[src/rtl/pipeline_front_ctrl.sv]
// Front-end pipeline controller: PC / IF-ID / ID-EX enables for branches,
// load-use hazards and instruction-memory waits, with a fetch-timeout halt.
module pipeline_front_ctrl #(
    parameter int MAX_WAIT = 16
) (
    input  logic        clk,
    input  logic        reset,
    input  logic        imem_ready,
    input  logic        load_use,
    input  logic        branch_taken,
    output logic        pc_enable,
    output logic        if_id_enable,
    output logic        if_id_flush,
    output logic        id_ex_bubble,
    output logic        fetch_timeout,
    output logic [15:0] stall_cycles,
    output logic [1:0]  state
);

    typedef enum logic [1:0] {
        RUN     = 2'b00,
        DISCARD = 2'b01,
        HALT    = 2'b10
    } fsm_t;

    localparam logic [7:0] WAIT_LAST = 8'(MAX_WAIT - 1);

    fsm_t        state_q;
    logic [7:0]  wait_cnt;
    logic [3:0]  ctrl;
    logic        active;
    logic        timeout_hit;

    function automatic logic [15:0] sat_inc16(input logic [15:0] v);
        return (v == 16'hFFFF) ? v : v + 16'd1;
    endfunction

    function automatic logic [7:0] sat_inc8(input logic [7:0] v);
        return (v == 8'hFF) ? v : v + 8'd1;
    endfunction

    // Encoding 11 is not in the active set, so it behaves exactly like HALT.
    assign active      = (state_q == RUN) || (state_q == DISCARD);
    assign timeout_hit = active && !imem_ready && (wait_cnt == WAIT_LAST);

    // ctrl = {pc_enable, if_id_enable, if_id_flush, id_ex_bubble}
    always_comb begin
        ctrl = 4'b0011;
        if (reset) begin
            case (state_q)
                RUN: begin
                    if (branch_taken)     ctrl = 4'b1011;
                    else if (load_use)    ctrl = 4'b0001;
                    else if (!imem_ready) ctrl = 4'b0010;
                    else                  ctrl = 4'b1100;
                end
                DISCARD: begin
                    ctrl = branch_taken ? 4'b1011 : 4'b0010;
                end
                default: ctrl = 4'b0011;
            endcase
        end
    end

    assign pc_enable    = ctrl[3];
    assign if_id_enable = ctrl[2];
    assign if_id_flush  = ctrl[1];
    assign id_ex_bubble = ctrl[0];
    assign state        = state_q;

    always_ff @(posedge clk or negedge reset) begin
        if (!reset) begin
            state_q       <= RUN;
            wait_cnt      <= 8'd0;
            fetch_timeout <= 1'b0;
            stall_cycles  <= 16'd0;
        end else begin
            case (state_q)
                RUN: begin
                    if (timeout_hit)                      state_q <= HALT;
                    else if (branch_taken && !imem_ready) state_q <= DISCARD;
                    else                                  state_q <= RUN;
                end
                DISCARD: begin
                    // A new branch restarts the fetch, so the in-flight one is still junk.
                    if (timeout_hit)       state_q <= HALT;
                    else if (branch_taken) state_q <= DISCARD;
                    else if (imem_ready)   state_q <= RUN;
                    else                   state_q <= DISCARD;
                end
                default: state_q <= HALT;
            endcase

            if (active) begin
                wait_cnt <= imem_ready ? 8'd0 : sat_inc8(wait_cnt);
                if (!pc_enable)
                    stall_cycles <= sat_inc16(stall_cycles);
            end

            if (timeout_hit)
                fetch_timeout <= 1'b1;
        end
    end

endmodule

[config.mk]
export PLATFORM = ihp-sg13g2
export DESIGN_NAME = pipeline_front_ctrl
export DESIGN_NICKNAME = d
export VERILOG_FILES = /design/src/rtl/pipeline_front_ctrl.sv
export SDC_FILE = /design/constraint.sdc
export NUM_CORES = 1
export LEC_CHECK = 0
export BUFFER_PORTS_ARGS = -buffer_cell sg13g2_buf_4
export CORE_UTILIZATION = 34
export DETAILED_ROUTE_END_ITERATION = 6
export SYNTH_ARGS = -nofsm -noshare
export SYNTH_HDL_FRONTEND = slang
export SYNTH_SLANG_ARGS = --single-unit
[constraint.sdc]
create_clock -name clk -period 1.4 [get_ports clk]
set_clock_uncertainty 0.15 [all_clocks]
set_input_delay 0.07 -clock clk [delete_from_list [all_inputs] [get_ports clk]]
set_output_delay 0.07 -clock clk [all_outputs]
set_load 0.1 [all_outputs]
==> metrics.txt, run 1 <==
# TYPE chip_impl_metric gauge
chip_impl_info{name="run_status",value="finished clean"} 1
chip_impl_metric{name="synthesis.instances",unit=""} 150
chip_impl_metric{name="synth.lib_cells_used.distinct",unit=""} 27
chip_impl_metric{name="dr.pass1.iters",unit=""} 4
chip_impl_metric{name="power.density",unit="nW/um^2"} 711.7
chip_impl_info{name="critical_path_class",value="reg -> reg"} 1
chip_impl_metric{name="number_of_rows_created_at_floorplan",unit=""} 22
chip_impl_metric{name="ir_drop_worst_vdd",unit="uV"} 4708
chip_impl_metric{name="timing_worst_slew_pin_value",unit="ns"} 0.2529
chip_impl_metric{name="num_vias",unit=""} 1269
chip_impl_metric{name="critical_path_required",unit="ns"} 1.33
chip_impl_metric{name="layout_area_overhead",unit="%"} 24.32
chip_impl_info{name="synthTopCellsByArea",value="dfrbpq_1 52%, o21ai_1 5.4%, mux2_1 5.0%"} 1
chip_impl_metric{name="clk_latency",unit="ns"} 0.20
chip_impl_metric{name="finalWirelength",unit="mm"} 4.733
chip_impl_metric{name="timing_max_transition_violations_final",unit=""} 0
chip_impl_info{name="worstHoldPathType",value="in -> reg"} 1
chip_impl_metric{name="grt_overflow",unit=""} 0
chip_impl_metric{name="cts_num_sinks",unit=""} 27
chip_impl_metric{name="layout.core_utilization",unit=""} 0.4413
chip_impl_metric{name="worstPathBufferInverterCount",unit=""} 0
chip_impl_metric{name="critical_path_peak_fanout",unit=""} 6
chip_impl_metric{name="power.static_leakage",unit="nW"} 264.2
chip_impl_metric{name="metal3_usage",unit=""} 0.07340
chip_impl_info{name="path_cells",value="nand4_1 > nor4_2 > nand4_1 > mux2_1"} 1
chip_impl_metric{name="global_route.usage.metal2",unit=""} 0.1263
chip_impl_metric{name="post_route_cells_drive_above_1_share",unit=""} 0.2551
chip_impl_metric{name="finalCritPeriodShare",unit=""} 0.9395
chip_impl_info{name="grt_setup_unrepaired",value="no"} 1
chip_impl_metric{name="ios",unit=""} 28
chip_impl_metric{name="grt_max_degree",unit=""} 9
chip_impl_metric{name="crit_path_largest_cell_delay",unit="ns"} 0.24
chip_impl_metric{name="setup_tns",unit="ns"} 0
chip_impl_metric{name="grt_first_pass_wirelength",unit="mm"} 7.898
chip_impl_metric{name="core_area",unit="um^2"} 7145
chip_impl_info{name="cpLargestDelayFamily",value="simple AND/OR/NAND/NOR gates"} 1
chip_impl_metric{name="syn-mean-instance-area",unit="um^2"} 16.91
chip_impl_info{name="synth_top_area_cell",value="dfrbpq_1"} 1
chip_impl_metric{name="cts-buffers-inserted",unit=""} 5
chip_impl_metric{name="n_fill_cell",unit=""} 447
chip_impl_metric{name="wl_per_cell",unit="um"} 24.15
chip_impl_metric{name="antenna_violating_nets_post_route",unit=""} 0
chip_impl_metric{name="pins_over_their_fanout_limit",unit=""} 0
chip_impl_metric{name="die_width",unit="um"} 121.4
chip_impl_info{name="worst_path_max_delay_cell",value="nor4_2"} 1
chip_impl_metric{name="dp_hpwl",unit="mm"} 3.663
chip_impl_metric{name="clk_pin_slew",unit="ns"} 0.05
chip_impl_info{name="post-synth-top-count-cell",value="dfrbpq_1"} 1
chip_impl_metric{name="syn_nets",unit=""} 155
chip_impl_info{name="cts_tree",value="done"} 1
chip_impl_metric{name="layout.cells.non_filler",unit=""} 196
chip_impl_metric{name="max_clock_freq",unit="GHz"} 0.7603
chip_impl_metric{name="cp_data_arrival_time",unit="ns"} 1.25
chip_impl_info{name="endpoint_kind",value="flip-flop"} 1
chip_impl_metric{name="nWellTaps",unit=""} 0
chip_impl_metric{name="use_metal4",unit=""} 0.0006462
chip_impl_info{name="cp_common_cell",value="nand4_1"} 1
chip_impl_metric{name="nNetsFinal",unit=""} 200
chip_impl_metric{name="setup-violations-final",unit=""} 0
chip_impl_metric{name="flops_latches_synth",unit=""} 27
chip_impl_metric{name="antenna_cells",unit=""} 0
chip_impl_metric{name="detail_route.drc_violations",unit=""} 0
chip_impl_metric{name="number_of_global_route_vias_before_repair",unit=""} 1267
chip_impl_metric{name="synth.cell_area",unit="um^2"} 2537
chip_impl_metric{name="synth.top_cell.area_share",unit=""} 0.5215
chip_impl_metric{name="dp_cells",unit=""} 185
chip_impl_metric{name="drt_iter0_drc",unit=""} 68
chip_impl_metric{name="maxSlewHeadroom",unit=""} 0.8992
chip_impl_info{name="root_buffer",value="buf_4"} 1
chip_impl_metric{name="port-buffer-count",unit=""} 27
chip_impl_metric{name="grt_usage",unit=""} 0.04852
chip_impl_info{name="synth_ff_type",value="dfrbpq_1"} 1
chip_impl_metric{name="ctsHtreeMaxLevel",unit=""} 2
chip_impl_metric{name="routabilityCongestion",unit=""} 0.4853
chip_impl_metric{name="cts_buffer_depth",unit=""} 2
chip_impl_metric{name="start_util",unit=""} 0.3550
chip_impl_metric{name="portion_of_the_post_synthesis_area_used_by_sequential_elements",unit=""} 0.5215
chip_impl_metric{name="max_cap_violations",unit=""} 0
chip_impl_metric{name="vias_per_cell",unit=""} 6.474
chip_impl_info{name="grt_busiest_layer",value="Metal2"} 1
chip_impl_metric{name="design.die.area",unit="um^2"} 14730
chip_impl_info{name="top_cells_by_count_synth",value="27 x dfrbpq_1, 15 x o21ai_1, 12 x nor2_1"} 1
chip_impl_info{name="startpoint_type",value="flip-flop"} 1
chip_impl_metric{name="die_h",unit="um"} 121.4
chip_impl_metric{name="final.min_clock_period",unit="ns"} 1.315
chip_impl_metric{name="antenna_found_initial",unit=""} 0
chip_impl_metric{name="final-hold-violation-count",unit=""} 0
chip_impl_metric{name="yosys_warnings",unit=""} 1
[cell usage in the layout, fill, tap and decap left out]
| cell | count |
|---|---|
| and3_1 | 5 |
| nor3_1 | 4 |
| nand4_1 | 10 |
| a22oi_1 | 3 |
| a221oi_1 | 1 |
| nor2b_1 | 5 |
| dfrbpq_1 | 12 |
| or3_2 | 1 |
| buf_1 | 14 |
| or2_1 | 1 |
| mux2_1 | 7 |
| inv_1 | 11 |
| nand2b_1 | 2 |
| dfrbpq_2 | 15 |
| dlygate4sd3_1 | 3 |
| nor4_2 | 1 |
| o21ai_1 | 15 |
| buf_4 | 32 |
| xor2_1 | 1 |
| and4_1 | 2 |
| mux2_2 | 1 |
| a21o_1 | 2 |
| a21oi_1 | 11 |
| nor2_1 | 12 |
| nor4_1 | 1 |
| nand3_1 | 9 |
| nand2_1 | 8 |
| and2_1 | 5 |
| xnor2_1 | 2 |
[final timing paths]
path,slack [ns],depth (start not counted),from,to
max in group asynchronous,0.46,4,reset,stall_cycles[7]
min reg2reg,0.14,1,fetch_timeout,fetch_timeout
max reg2reg,0.08,4,stall_cycles[0],stall_cycles[13]
min,0.02,4,imem_ready,wait_cnt[5]
max,0.08,4,stall_cycles[0],stall_cycles[13]
min in group asynchronous,0.10,2,reset,wait_cnt[0]
[state kept, by name, summed over array words and instances, names as in the netlist]
signal and count:
state 2, stall_cycles 16, wait_cnt 8, fetch_timeout 1
[power breakdown]
group	switching, mW	internal, mW
logic	0.460	0.199
clock network	0.163	0.150
registers	0.0858	1.19
[through the flow]
| stage | power, mW | hold slack (ns) | setup slack, ns | cell area, um^2 |
|---|---|---|---|---|
| CTS | 2.262 | 0.004566 | 0.05275 | 3153 |
| finish | 2.244 | 0.01787 | 0.08466 | 3153 |
| global route | 2.333 | 0.03691 | 0.006106 | 3153 |
| floorplan | 1.749 | 0.01701 | -0.03711 | 2580 |
| global placement | 1.936 | 0.1122 | 0.1358 | 3012 |
| detailed placement | 1.947 | 0.1191 | 0.08446 | 3012 |
[repair_timing]
action,in CTS,in global routing
setup buffers,0,0
hold buffers,3,0
hold endpoints to repair,7,0
setup endpoints to repair,0,1
resized for setup,0,0
[kinds of logic (layout without fill, tap and decap cells)]
kind of cell,after synthesis,in the layout,share of synthesized area
compound gates,32,32,0.1216
buf+inv,14,60,0.03362
flops,27,27,0.5215
mux,8,8,0.05794
simple gates,66,66,0.2482
xor+xnor,3,3,0.01717
[final cells by class]
type / count / area [um^2] / share of cell area
flip-flops and latches: 27 / 1350 / 0.4281
repair buffers: 42 / 528.0 / 0.1674
clock inverters: 1 / 5.443 / 0.001726
clock buffers: 7 / 87.09 / 0.02762
multi-input cells: 109 / 1129 / 0.3579
inverters: 10 / 54.43 / 0.01726
[layer usage]
metal / part of all wire / wire [um] / vias to the layer above
Metal1: - / - / 650
Metal2: 0.54 / 2548 / 582
Metal3: 0.43 / 2024 / 37
Metal4: 0.034 / 160 / 0
Metal5: 0 / 0 / -
[tightest hold or removal path, stage by stage]
cell and delay, ns:
buf_4 0.07, inv_1 0.08, nand4_1 0.07, o21ai_1 0.04
Power figures use the tool's default switching activity.
==> inputs of run 2 (changes only) <==
--- a/config.mk
+++ b/config.mk
@@ -6,6 +6,7 @@
 export NUM_CORES = 1
 export LEC_CHECK = 0
 export BUFFER_PORTS_ARGS = -buffer_cell sg13g2_buf_4
+export CORE_MARGIN = 35
 export CORE_UTILIZATION = 34
 export DETAILED_ROUTE_END_ITERATION = 6
 export SYNTH_ARGS = -nofsm -noshare
==> run 2 against run 1 <==
  * Register-to-register slack gained 0.03 ns
  * Cell area hardly changed
  * Critical endpoint is now stall_cycles[14]
  * Critical path type is now in -> reg
  * Sequential power hardly changed
  * Power grew 0.73%
  * First-iteration DRC count decreased by 1.5%
==> metrics.txt, run 2 (synthesis results as in run 1) <==
# TYPE chip_impl_metric gauge
chip_impl_metric{name="switchingPower",unit="mW"} 0.7245
chip_impl_metric{name="antenna_found_initial",unit=""} 0
chip_impl_metric{name="critical_path_peak_fanout",unit=""} 7
chip_impl_metric{name="postLayoutSetupSlackWorst",unit="ns"} 0.07237
chip_impl_info{name="startpoint_type",value="input port"} 1
chip_impl_metric{name="clk_pin_slew",unit="ns"} 0.05
chip_impl_metric{name="ios",unit=""} 28
chip_impl_metric{name="grt_overflow",unit=""} 0
chip_impl_metric{name="n_fill_cell",unit=""} 446
chip_impl_metric{name="setup_tns",unit="ns"} 0
chip_impl_metric{name="largest_register_ff_count",unit=""} 16
chip_impl_info{name="registers.top_by_ff_count",value="stall_cycles"} 1
chip_impl_metric{name="num_vias",unit=""} 1246
chip_impl_metric{name="number_of_global_route_vias_before_repair",unit=""} 1268
chip_impl_metric{name="drt_iter0_drc",unit=""} 67
chip_impl_metric{name="detail_route.drc_violations",unit=""} 0
chip_impl_info{name="worstHoldPathType",value="in -> reg"} 1
chip_impl_info{name="reg2reg_from",value="stall_cycles[1]"} 1
chip_impl_metric{name="power_frac_seq",unit=""} 0.563
chip_impl_metric{name="share_clk_of_total_power",unit=""} 0.139
chip_impl_metric{name="port-buffer-count",unit=""} 27
chip_impl_metric{name="layout.core_utilization",unit=""} 0.4416
chip_impl_metric{name="final.min_clock_period",unit="ns"} 1.328
chip_impl_metric{name="multiInputGateArea",unit="um^2"} 1129
chip_impl_metric{name="design.die.area",unit="um^2"} 24450
chip_impl_metric{name="grt_max_degree",unit=""} 9
chip_impl_metric{name="switching_share_of_total_power",unit=""} 0.3205
chip_impl_info{name="run_status",value="finished clean"} 1
chip_impl_metric{name="dp_slack",unit="ns"} 0.1177
chip_impl_metric{name="dp_hpwl",unit="mm"} 4.206
chip_impl_info{name="cpLargestDelayFamily",value="buffers and inverters"} 1
chip_impl_metric{name="cts-buffers-inserted",unit=""} 5
chip_impl_metric{name="pins_over_their_fanout_limit",unit=""} 0
chip_impl_metric{name="reg2reg_setup_slack",unit="ns"} 0.11
chip_impl_metric{name="vias_per_cell",unit=""} 6.357
chip_impl_metric{name="power.static_leakage",unit="nW"} 264.6
chip_impl_metric{name="timing_worst_slew_pin_value",unit="ns"} 0.2289
chip_impl_info{name="layout.cells.most_common_list",value="32 x buf_4, 15 x o21ai_1, 15 x dfrbpq_2, 13 x buf_1"} 1
chip_impl_metric{name="critical_path_required",unit="ns"} 1.33
chip_impl_metric{name="layout_area_overhead",unit="%"} 24.39
chip_impl_metric{name="routabilityCongestion",unit=""} 0.4948
chip_impl_info{name="worstHoldStart",value="imem_ready"} 1
chip_impl_metric{name="core_area",unit="um^2"} 7145
chip_impl_metric{name="internal_power",unit="mW"} 1.536
chip_impl_metric{name="timing_max_transition_violations_final",unit=""} 0
chip_impl_info{name="root_buffer",value="buf_4"} 1
chip_impl_info{name="endpoint_kind",value="flip-flop"} 1
chip_impl_metric{name="finalWirelength",unit="mm"} 5.255
chip_impl_metric{name="power",unit="mW"} 2.261
chip_impl_metric{name="cts_num_sinks",unit=""} 27
chip_impl_info{name="crit_path_start",value="branch_taken"} 1
chip_impl_metric{name="post_route_cells_drive_above_1_share",unit=""} 0.2602
chip_impl_metric{name="nWellTaps",unit=""} 0
chip_impl_metric{name="cts_buffer_depth",unit=""} 2
chip_impl_info{name="grt_setup_unrepaired",value="yes"} 1
chip_impl_metric{name="crit_path_largest_cell_delay",unit="ns"} 0.36
chip_impl_metric{name="max_cap_violations",unit=""} 0
chip_impl_metric{name="finalCritPeriodShare",unit=""} 0.9483
chip_impl_metric{name="nNetsFinal",unit=""} 200
chip_impl_metric{name="wl_metal4",unit="um"} 26
chip_impl_metric{name="worstPathBufferInverterCount",unit=""} 3
chip_impl_metric{name="die_width",unit="um"} 156.4
chip_impl_metric{name="final-hold-violation-count",unit=""} 0
chip_impl_metric{name="comb_power_share",unit=""} 0.298
chip_impl_metric{name="wl_per_cell",unit="um"} 26.81
chip_impl_metric{name="number_of_rows_created_at_floorplan",unit=""} 22
chip_impl_metric{name="cp_data_arrival_time",unit="ns"} 1.26
chip_impl_info{name="worst_path_max_delay_cell",value="dlygate4sd3_1"} 1
chip_impl_metric{name="drt-metal2-wl",unit="mm"} 3.199
chip_impl_metric{name="grt_usage",unit=""} 0.02925
chip_impl_info{name="cts_tree",value="done"} 1
chip_impl_metric{name="clk_latency",unit="ns"} 0.19
chip_impl_metric{name="max_clock_freq",unit="GHz"} 0.7532
chip_impl_metric{name="ctsHtreeMaxLevel",unit=""} 2
chip_impl_metric{name="wl_metal3",unit="mm"} 2.029
chip_impl_metric{name="antenna_violating_nets_post_route",unit=""} 0
chip_impl_info{name="critical_path_class",value="in -> reg"} 1
chip_impl_metric{name="maxSlewHeadroom",unit=""} 0.9087
chip_impl_metric{name="antenna_cells",unit=""} 0
chip_impl_info{name="path_cells",value="dlygate4sd3_1 > buf_4 > a221oi_1 > buf_1 > nand3_1 > mux2_1"} 1
chip_impl_metric{name="dr.pass1.iters",unit=""} 4
chip_impl_metric{name="setup-violations-final",unit=""} 0
chip_impl_metric{name="sequential_area",unit="um^2"} 1350
chip_impl_info{name="leading_cell_type_in_the_layout_fill_and_taps_excluded",value="buf_4"} 1
chip_impl_metric{name="grt_first_pass_wirelength",unit="mm"} 8.179
chip_impl_metric{name="ir_drop_worst_vdd",unit="uV"} 5025
chip_impl_metric{name="start_util",unit=""} 0.3550
chip_impl_metric{name="power.density",unit="nW/um^2"} 716.5
chip_impl_metric{name="die_h",unit="um"} 156.4
## run 2: path summary, 6_finish.rpt
path / cells after the start / to
min in group asynchronous: 2 / stall_cycles[0]
worst min register to register: 1 / fetch_timeout
worst min-delay path: 4 / state[0]
worst max register to register: 5 / stall_cycles[11]
worst max-delay path: 6 / stall_cycles[14]
max in group asynchronous: 2 / fetch_timeout
## run 2: metrics by stage
| step | cell area, um^2 | hold WS [ns] | std cells |
|---|---|---|---|
| after floorplan | 2580 | 0.01701 | 150 |
| after global placement | 3005 | 0.1148 | 184 |
| after detailed placement | 3005 | 0.1204 | 184 |
| after CTS | 3146 | 0.02832 | 195 |
| after global routing | 3155 | 0.04749 | 196 |
| final | 3155 | 0.03500 | 196 |
## run 2: power groups by stage
stage | clock, mW | sequential [mW] | combinational, mW
final | 0.314 | 1.27 | 0.673
after detailed placement | 0 | 1.29 | 0.671
after global routing | 0.346 | 1.28 | 0.705
after global placement | 0 | 1.28 | 0.667
after floorplan | 0 | 1.60 | 0.152
after CTS | 0.327 | 1.27 | 0.682
## run 2: what timing repair did
item / in CTS / in global routing
hold endpoints to repair: 8 / 0
setup buffers: 0 / 1
hold buffers: 3 / 0
resized for setup: 0 / 1
endpoints found under the setup margin: 0 / 3
## run 2: cell type report
type,count,share of cell area
sequential,27,0.4278
multi-input combinational,109,0.3577
timing repair buffer,42,0.1679
clock buffer,7,0.02760
inverter,10,0.01725
clock inverter,1,0.001725
## run 2: worst min-delay path, stage by stage
cell     delay (ns)
buf_4          0.07
inv_1          0.08
o21ai_1        0.06
a21oi_1        0.06
## run 2: routing by layer
layer	vias to the layer above	share of wire	global-route usage
Metal1	651	-	-
Metal2	589	0.61	0.08147
Metal3	6	0.39	0.04011
Metal4	0	0.0049	0
Metal5	-	0	0
==> inputs of run 3 (changes only) <==
--- a/config.mk
+++ b/config.mk
@@ -8,7 +8,10 @@
 export BUFFER_PORTS_ARGS = -buffer_cell sg13g2_buf_4
 export CORE_MARGIN = 35
 export CORE_UTILIZATION = 34
+export CTS_BUF_LIST = sg13g2_buf_2
+export CTS_CLUSTER_SIZE = 5
 export DETAILED_ROUTE_END_ITERATION = 6
+export GPL_ROUTABILITY_DRIVEN = 0
 export SYNTH_ARGS = -nofsm -noshare
 export SYNTH_HDL_FRONTEND = slang
 export SYNTH_SLANG_ARGS = --single-unit
==> run 3 against run 2 <==
  * Die area stayed put
  * Sequential share of layout area is 0.12 points higher
  * Register-to-register slack is essentially flat
  * Clock power shrank 16%
  * Flip-flop and latch count unchanged
  * First-iteration DRC count fell by 16%
  * Wire length up 0.84%
  * Cell count up 0.51%
==> metrics.txt, run 3 (synthesis results as in run 1) <==
# TYPE chip_impl_metric gauge
chip_impl_info{name="root_buffer",value="buf_2"} 1
chip_impl_metric{name="drt_iter0_drc",unit=""} 56
chip_impl_metric{name="die_width",unit="um"} 156.4
chip_impl_metric{name="timing_max_transition_violations_final",unit=""} 0
chip_impl_info{name="cts_tree",value="done"} 1
chip_impl_metric{name="cts-buffers-inserted",unit=""} 5
chip_impl_metric{name="clk_latency",unit="ns"} 0.21
chip_impl_metric{name="ios",unit=""} 28
chip_impl_info{name="hold_path_end",value="wait_cnt[5]"} 1
chip_impl_info{name="grt_setup_unrepaired",value="no"} 1
chip_impl_metric{name="largest_register_ff_count",unit=""} 16
chip_impl_metric{name="core_area",unit="um^2"} 7145
chip_impl_metric{name="reg2reg_setup_slack",unit="ns"} 0.10
chip_impl_info{name="endpoint_kind",value="flip-flop"} 1
chip_impl_metric{name="critical_path_peak_fanout",unit=""} 8
chip_impl_metric{name="cts_num_sinks",unit=""} 27
chip_impl_metric{name="layout_area_overhead",unit="%"} 24.03
chip_impl_metric{name="timing_worst_slew_pin_value",unit="ns"} 0.2291
chip_impl_info{name="worstHoldPathType",value="in -> reg"} 1
chip_impl_metric{name="cts_buffer_depth",unit=""} 2
chip_impl_metric{name="hold-path-cell-count",unit=""} 4
chip_impl_metric{name="finalCritPeriodShare",unit=""} 0.9599
chip_impl_info{name="critical_path_class",value="in -> reg"} 1
chip_impl_metric{name="antenna_cells",unit=""} 0
chip_impl_metric{name="pins_over_their_fanout_limit",unit=""} 0
chip_impl_metric{name="final.min_clock_period",unit="ns"} 1.344
chip_impl_metric{name="antenna_violating_nets_post_route",unit=""} 0
chip_impl_metric{name="ir_drop_worst_vdd",unit="uV"} 5051
chip_impl_metric{name="nNetsFinal",unit=""} 201
chip_impl_metric{name="start_util",unit=""} 0.3550
chip_impl_info{name="worstHoldStart",value="imem_ready"} 1
chip_impl_metric{name="number_of_global_route_vias_before_repair",unit=""} 1275
chip_impl_info{name="reg2reg_from",value="state[0]"} 1
chip_impl_metric{name="power.density",unit="nW/um^2"} 700.7
chip_impl_metric{name="power.static_leakage",unit="nW"} 265.0
chip_impl_metric{name="finalWirelength",unit="mm"} 5.299
chip_impl_info{name="run_status",value="finished clean"} 1
chip_impl_metric{name="antenna_found_initial",unit=""} 0
chip_impl_metric{name="port-buffer-count",unit=""} 27
chip_impl_metric{name="max_cap_violations",unit=""} 0
chip_impl_metric{name="post_route_cells_drive_above_1_share",unit=""} 0.2741
chip_impl_metric{name="dp_hpwl",unit="mm"} 4.206
chip_impl_metric{name="grt_usage",unit=""} 0.02930
chip_impl_metric{name="setup_tns",unit="ns"} 0
chip_impl_metric{name="ctsHtreeMaxLevel",unit=""} 2
chip_impl_metric{name="dr.pass1.iters",unit=""} 4
chip_impl_info{name="leading_cell_type_in_the_layout_fill_and_taps_excluded",value="buf_4"} 1
chip_impl_metric{name="detail_route.drc_violations",unit=""} 0
chip_impl_metric{name="wl_per_cell",unit="um"} 26.90
chip_impl_metric{name="setup-violations-final",unit=""} 0
chip_impl_info{name="registers.top_by_ff_count",value="stall_cycles"} 1
chip_impl_metric{name="design.die.area",unit="um^2"} 24450
chip_impl_info{name="r2r_end",value="stall_cycles[5]"} 1
chip_impl_metric{name="grt_overflow",unit=""} 0
chip_impl_metric{name="grt_max_degree",unit=""} 9
chip_impl_metric{name="number_of_rows_created_at_floorplan",unit=""} 22
chip_impl_metric{name="vias_per_cell",unit=""} 6.335
chip_impl_metric{name="die_h",unit="um"} 156.4
chip_impl_metric{name="final-hold-violation-count",unit=""} 0
chip_impl_metric{name="power",unit="mW"} 2.204
chip_impl_info{name="startpoint_type",value="input port"} 1
chip_impl_metric{name="clk_pin_slew",unit="ns"} 0.08
chip_impl_metric{name="grt_first_pass_wirelength",unit="mm"} 8.172
chip_impl_metric{name="critical_path_required",unit="ns"} 1.34
chip_impl_metric{name="cp_data_arrival_time",unit="ns"} 1.29
chip_impl_metric{name="max_clock_freq",unit="GHz"} 0.7441
chip_impl_metric{name="worstRegToRegCells",unit=""} 5
chip_impl_metric{name="maxSlewHeadroom",unit=""} 0.9086
chip_impl_metric{name="num_vias",unit=""} 1248
chip_impl_metric{name="nWellTaps",unit=""} 0
chip_impl_info{name="layout.cells.most_common_list",value="27 x buf_4, 15 x o21ai_1, 15 x dfrbpq_2"} 1
-- run 3: stage by stage --
step	std cells	hold slack, ns	area (um^2)	utilization	setup slack [ns]
after floorplan	150	0.01701	2580	-	-0.03711
after global placement	184	0.1148	3005	0.4205	0.1252
after detailed placement	184	0.1204	3005	0.4205	0.1177
after global routing	197	0.01388	3146	0.4403	0.01808
after CTS	195	0.007208	3123	0.4370	0.06022
final	197	0.01409	3146	0.4403	0.05609
-- run 3: what timing repair did --
| item | CTS | global route |
|---|---|---|
| hold endpoints to repair | 8 | 0 |
| resized for setup | 0 | 1 |
| endpoints found under the setup margin | 0 | 4 |
| setup buffers | 0 | 2 |
| hold buffers | 3 | 0 |
-- run 3: worst max path at each step --
stage,start,end,slack (ns),depth (start not counted)
after floorplan,state[1],pc_enable,-0.04,4
after global placement,stall_cycles[0],stall_cycles[3],0.13,4
after detailed placement,stall_cycles[0],stall_cycles[14],0.12,4
after CTS,state[1],if_id_enable,0.06,5
after global routing,branch_taken,stall_cycles[5],0.02,6
final,branch_taken,stall_cycles[5],0.06,6
-- run 3: worst max-delay path: stages --
cell and delay (ns):
dlygate4sd3_1 0.36, buf_4 0.09, a221oi_1 0.21, buf_1 0.20
nand4_1 0.18, mux2_1 0.17
-- run 3: where the power goes --
group          internal [mW]  total, mW  switching [mW]
Combinational          0.203      0.677           0.474
Clock                  0.101      0.263           0.162
Sequential              1.18       1.26          0.0869
Total                   1.48       2.20           0.723
-- run 3: area by class of cell --
type | count | area [um^2]
inverters | 10 | 54.43
flip-flops and latches | 27 | 1350
multi-input cells | 109 | 1136
clock buffers | 7 | 63.50
fillers | 447 | 3999
repair buffers | 43 | 537.1
clock inverters | 1 | 5.443
-- run 3: layer usage --
layer,routed length (um),vias to the layer above,global-route usage
Metal4,135,0,0
Metal5,0,-,0
Metal3,2047,19,0.04040
Metal1,-,649,-
Metal2,3116,580,0.08129
